File: src/rtl/shift_right_seq_pkg.sv
// shift_right_seq_pkg: shared widths, FSM states and ALU shift funct codes
package shift_right_seq_pkg;
  localparam int DEF_WIDTH = 32;
  localparam int DEF_SHW = 5;
  typedef enum logic [1:0] {ST_IDLE = 2'd0, ST_SHIFT = 2'd1, ST_DONE = 2'd2} state_e;
  localparam logic [5:0] FN_SRL = 6'h02;
  localparam logic [5:0] FN_SRA = 6'h03;
  localparam logic [5:0] FN_SRLV = 6'h06;
  localparam logic [5:0] FN_SRAV = 6'h07;
  // Lets the decoder derive arith from the same codes this block is built around
  function automatic logic is_arith(input logic [5:0] fn);
    return fn == FN_SRA || fn == FN_SRAV;
  endfunction
endpackage

File: src/rtl/shift_right_seq_if.sv
// shift_right_seq_if: start/busy/done request bus between ALU control and the right shifter
interface shift_right_seq_if
  import shift_right_seq_pkg::*;
#(parameter int WIDTH = DEF_WIDTH, parameter int SHW = DEF_SHW);
  logic start;
  logic arith;
  logic [WIDTH-1:0] tg;
  logic [SHW-1:0] sh;
  logic busy;
  logic done;
  logic [WIDTH-1:0] res;
  modport master (output start, arith, tg, sh, input busy, done, res);
  modport slave (input start, arith, tg, sh, output busy, done, res);
endinterface

File: src/rtl/shift_right_step.sv
// shift_right_step: one-bit right shift with logical or sign fill
module shift_right_step #(parameter int WIDTH = 32) (
  input logic [WIDTH-1:0] in,
  input logic fill_sign,
  output logic [WIDTH-1:0] out
);
  assign out = {fill_sign & in[WIDTH-1], in[WIDTH-1:1]};
endmodule

File: src/rtl/shift_right_seq.sv
// shift_right_seq: multi-cycle SRL/SRA shifter, one bit per clock under start/busy/done
module shift_right_seq
  import shift_right_seq_pkg::*;
#(parameter int WIDTH = DEF_WIDTH, parameter int SHW = DEF_SHW) (
  input logic clk,
  input logic rst,
  shift_right_seq_if.slave bus
);
  state_e st, st_n;
  logic [WIDTH-1:0] work, work_sh, res_q;
  logic [SHW-1:0] cnt;
  logic fill_sign, accept, last;
  shift_right_step #(.WIDTH(WIDTH)) u_step (.in(work), .fill_sign(fill_sign), .out(work_sh));
  // DONE accepts like IDLE so back-to-back ops need no bubble
  assign accept = bus.start && (st == ST_IDLE || st == ST_DONE);
  assign last = cnt == SHW'(1);
  // Unused encoding 2'd3 falls through to IDLE since accept is low there
  always_comb begin
    st_n = ST_IDLE;
    st_n = (st == ST_SHIFT) ? (last ? ST_DONE : ST_SHIFT)
         : accept ? ((bus.sh != '0) ? ST_SHIFT : ST_DONE) : ST_IDLE;
  end
  always_ff @(posedge clk or posedge rst) begin
    if (rst) begin
      st <= ST_IDLE;
      work <= '0;
      cnt <= '0;
      fill_sign <= 1'b0;
      res_q <= '0;
    end else begin
      st <= st_n;
      if (accept) begin
        work <= bus.tg;
        cnt <= bus.sh;
        fill_sign <= bus.arith;
        if (bus.sh == '0) res_q <= bus.tg;
      end else if (st == ST_SHIFT) begin
        work <= work_sh;
        cnt <= cnt - SHW'(1);
        if (last) res_q <= work_sh;
      end
    end
  end
  assign bus.busy = st == ST_SHIFT;
  assign bus.done = st == ST_DONE;
  assign bus.res = res_q;
endmodule

File: src/flat_wrapper.sv
// flat-port wrapper written by rule: the top's interface ports become plain ports
module shift_right_seq_flat import shift_right_seq_pkg::*;
#(parameter int WIDTH = DEF_WIDTH, parameter int SHW = DEF_SHW)
  (clk, rst, bus_start, bus_arith, bus_tg, bus_sh, bus_busy, bus_done, bus_res);
  shift_right_seq_if #(.WIDTH(WIDTH), .SHW(SHW)) bus_i ();
  input logic clk;
  input logic rst;
  input wire logic [$bits(bus_i.start)-1:0] bus_start;
  input wire logic [$bits(bus_i.arith)-1:0] bus_arith;
  input wire logic [$bits(bus_i.tg)-1:0] bus_tg;
  input wire logic [$bits(bus_i.sh)-1:0] bus_sh;
  output wire logic [$bits(bus_i.busy)-1:0] bus_busy;
  output wire logic [$bits(bus_i.done)-1:0] bus_done;
  output wire logic [$bits(bus_i.res)-1:0] bus_res;
  assign bus_i.start = bus_start;
  assign bus_i.arith = bus_arith;
  assign bus_i.tg = bus_tg;
  assign bus_i.sh = bus_sh;
  assign bus_busy = bus_i.busy;
  assign bus_done = bus_i.done;
  assign bus_res = bus_i.res;
  shift_right_seq #(.WIDTH(WIDTH), .SHW(SHW)) u_core (.clk(clk), .rst(rst), .bus(bus_i));
endmodule
File: config.mk
export PLATFORM = asap7
export DESIGN_NAME = shift_right_seq_flat
export DESIGN_NICKNAME = d
export VERILOG_FILES = /design/src/rtl/shift_right_seq_pkg.sv /design/src/rtl/shift_right_seq_if.sv /design/src/rtl/shift_right_step.sv /design/src/rtl/shift_right_seq.sv /design/src/flat_wrapper.sv
export SDC_FILE = /design/constraint.sdc
export NUM_CORES = 1
export LEC_CHECK = 0
export BUFFER_PORTS_ARGS = -buffer_cell BUFx4_ASAP7_75t_R
export CORE_MARGIN = 3
export CORE_UTILIZATION = 30
export CORNER = BC
export DETAILED_ROUTE_END_ITERATION = 16
export MAX_ROUTING_LAYER = M5
export PLACE_DENSITY_LB_ADDON = 0.08
export SYNTH_ARGS = -nofsm -noshare
export SYNTH_HDL_FRONTEND = slang
export SYNTH_SLANG_ARGS = --single-unit
export TNS_END_PERCENT = 30
File: constraint.sdc
# times in ps, capacitances in fF
create_clock -name clk -period 260 [get_ports clk]
set_input_delay 26 -clock clk [delete_from_list [all_inputs] [get_ports clk]]
set_output_delay 26 -clock clk [all_outputs]
set_load 3 [all_outputs]
==> metrics.cfg <==
[global_routing]
grt_pass1_vias = 3690
grt_max_degree = 99
track_usage_pct = 5.63
grt_pass1_wl_um = 2110
grt.overflow.total = 0

[synthesis]
avgSynthCellArea_sq_um = 0.153
synthCells = 370
yosysWarnings = 1
yosysTopAreaCellShare_pct = 47.6
ys_types = 21
yosys-top-cells-area = DFFASRHQNx1, AOI21x1, AOI211x1
yosysSeqAreaShare_pct = 47.6
synth_top_area_cell = DFFASRHQNx1
synth-seq-cells = 71
syn-cell-area_sq_um = 56.6

[critical_path]
worstPathMaxFanout = 98
cpMaxStageDelayCell = DFFASRHQNx1
critPathBufInv = 2
path_cells = BUFx3 > OA21x2 > BUFx24 > NAND2x1 > OA21x2
reg2regPathDepth = 5
worst_r2r_endpoint = u_core.work[15]
path_delay_family = buffers and inverters
worst_setup_path_start_kind = flop
crit_arrival_ps = 279
endpoint_kind = flop
rr_startpoint = u_core.st[0]
rrSetupSlack_ps = 14
slowest_delay_ps = 51
critPathRequiredTime_ps = 293
critical_path_class = flop to flop
crit_top_cell = OA21x2

[timing]
rsz0062_at_grt = no
fin_setup_tns_ps = 0
hold_violations = 0
tightestPinTransition_ps = 137
max_freq_ghz = 4.06
setup_viol = 0
min_period_ps = 246
fin_skew_ps = 2.67
final.period_utilization_pct = 94.7
drv_slew = 0
slew_headroom_pct = 57.3

[layout]
seq_area_sq_um = 26.9
final_core_utilization_pct = 39.1
n_fill_cell = 933
drive_above_1_share_pct = 28.9
syn2layout_area_growth_pct = 25.1
fin_nets = 544
diodes = 0
multiInputGateArea_sq_um = 24.9

[drt]
drc_errors = 0
via_count = 3947
routed_wl_um = 1380
top_layer_used = M5
drt-initial-drc-count = 106
dr.pass1.iters = 3
viasPerCell = 6.51
wl_m2_um = 568
detail_route.wl_per_cell_um = 2.27
m3_length_um = 598
m4_length_um = 119
drtAntennaViolNets = 0

[clock_tree]
cts.sinks = 71
cts_tree = done
cts-root-buf = BUFx4
clkTransAtPathRegs_ps = 17
cts_resized = 0
cts_buffers = 9
htreeDepth = 3
clock_latency_ps = 47
cts_max_path_buffers = 2

[die]
die_area_sq_um = 389
io_pins = 75
initial_core_util_pct = 31.3
fp.dieW_um = 19.7
dieHeight_um = 19.7
row_count = 49
core_area_sq_um = 181

[status]
status = finished clean

[power]
peakVddDrop_mv = 7.82
power.density_mw_per_mm2 = 34800
leakage_nw = 33.3

[placed_design]
gp_congestion = 0.543
portBuffers = 74
dp_hpwl_um = 983

[job]
max_cap_viol_count = 0

[hold_path]
hp-class = input port to async pin

## logic make-up after synthesis
| group | after synthesis | synth area share [%] |
|---|---|---|
| AOI/OAI and AO/OA | 172 | 36.0 |
| and+or+nand+nor | 49 | 7.76 |
| buffers and inverters | 76 | 8.33 |
| DFF | 71 | 47.6 |
| xor gates and xnor gates | 1 | 0.284 |
| other | 1 | 0.0773 |
## final cells by class
type                    instances  share of cell area [%]
tie cells                      71                    4.39
clock inverters                 1                   0.103
repair buffers                 87                    12.9
inverters                      41                    2.58
multi-input cells             222                    35.2
well taps                      98                    4.04
clock buffers                  15                    2.74
flip-flops and latches         71                    38.1
## flip-flops by register name (all words and copies together), names as in the netlist
register / count
u_core.work: 31
u_core.cnt: 5
u_core.fill_sign: 1
u_core.st: 2
u_core.bus.res: 32
## how the worst max path moves through the flow
stage,startpoint,depth (start not counted),slack (ps),to
global placement,u_core.st[0],5,50,u_core.bus.res[19]
global route,u_core.st[0],5,12,u_core.work[15]
floorplan,u_core.st[0],8,65,u_core.bus.res[10]
CTS,u_core.st[0],4,23,bus_busy
finish,u_core.st[0],5,14,u_core.work[15]
detailed placement,u_core.st[0],5,48,u_core.bus.res[0]
## repair_timing
action | 4_1_cts | 5_1_grt
hold endpoints to repair | 2 | 0
setup buffers | 0 | 0
hold buffers | 2 | 0
## per-stage QoR
stage / cell area (sq um) / total power [mW] / setup WS (ps) / instances / hold slack, ps
floorplan: 59.6 / 1.89 / 64.5 / 440 / 30.9
global placement: 68.6 / 2.14 / 50.2 / 588 / 39.5
detailed placement: 68.6 / 2.15 / 48.1 / 588 / 39.7
CTS: 70.7 / 2.48 / 23.0 / 606 / 4.75
global route: 70.7 / 2.56 / 11.5 / 606 / 4.69
finish: 70.7 / 2.46 / 13.7 / 606 / 3.97
## worst reg2reg max path: stages, from the launching register on
cell and delay, ps:
DFFASRHQNx1 51, BUFx3 36, OA21x2 32, BUFx24 28
NAND2x1 66, OA21x2 19
## report_power, final
| part | internal [mW] | leakage (nW) | switching, mW |
|---|---|---|---|
| logic | 0.597 | 22.9 | 0.625 |
| registers | 0.723 | 8.72 | 0.180 |
| clock network | 0.189 | 1.66 | 0.147 |
## metal layers
| layer | up-vias | global-route usage, % |
|---|---|---|
| M5 | 0 | 2.13 |
| M7 | - | - |
| M2 | 2246 | 9.68 |
| M4 | 63 | 1.90 |
| M1 | 1458 | - |
| M6 | 0 | - |
| M3 | 180 | 7.61 |
## Yosys cell counts
library cell  number
OR5x1              2
BUFx6f             4
AOI211x1          32
OA21x2            35
AO32x1             3
AND2x2             3
INVx1             40
AND5x1             1
AO21x1            39
INVx2              1
TIEHIx1            1
XNOR2x2            1
BUFx3              4
DFFASRHQNx1       71
NAND2x1           37
AND3x1             2
AND4x1             1
BUFx2             27
OR2x2              3
AOI21x1           61
AO221x1            2
## layout by cell type, fill, tap and decap left out, drive strengths merged, types with 3 or more instances in the layout
cell type	netlist	routed
AOI211	32	32
AO32	3	3
AOI21	61	61
TIEHI	1	71
AND2	3	3
OR2	3	3
BUF	35	102
OA21	35	35
AO21	39	39
INV	41	42
DFFASRHQN	71	71
NAND2	37	37
Note: power is estimated with default switching activity, not from simulation.
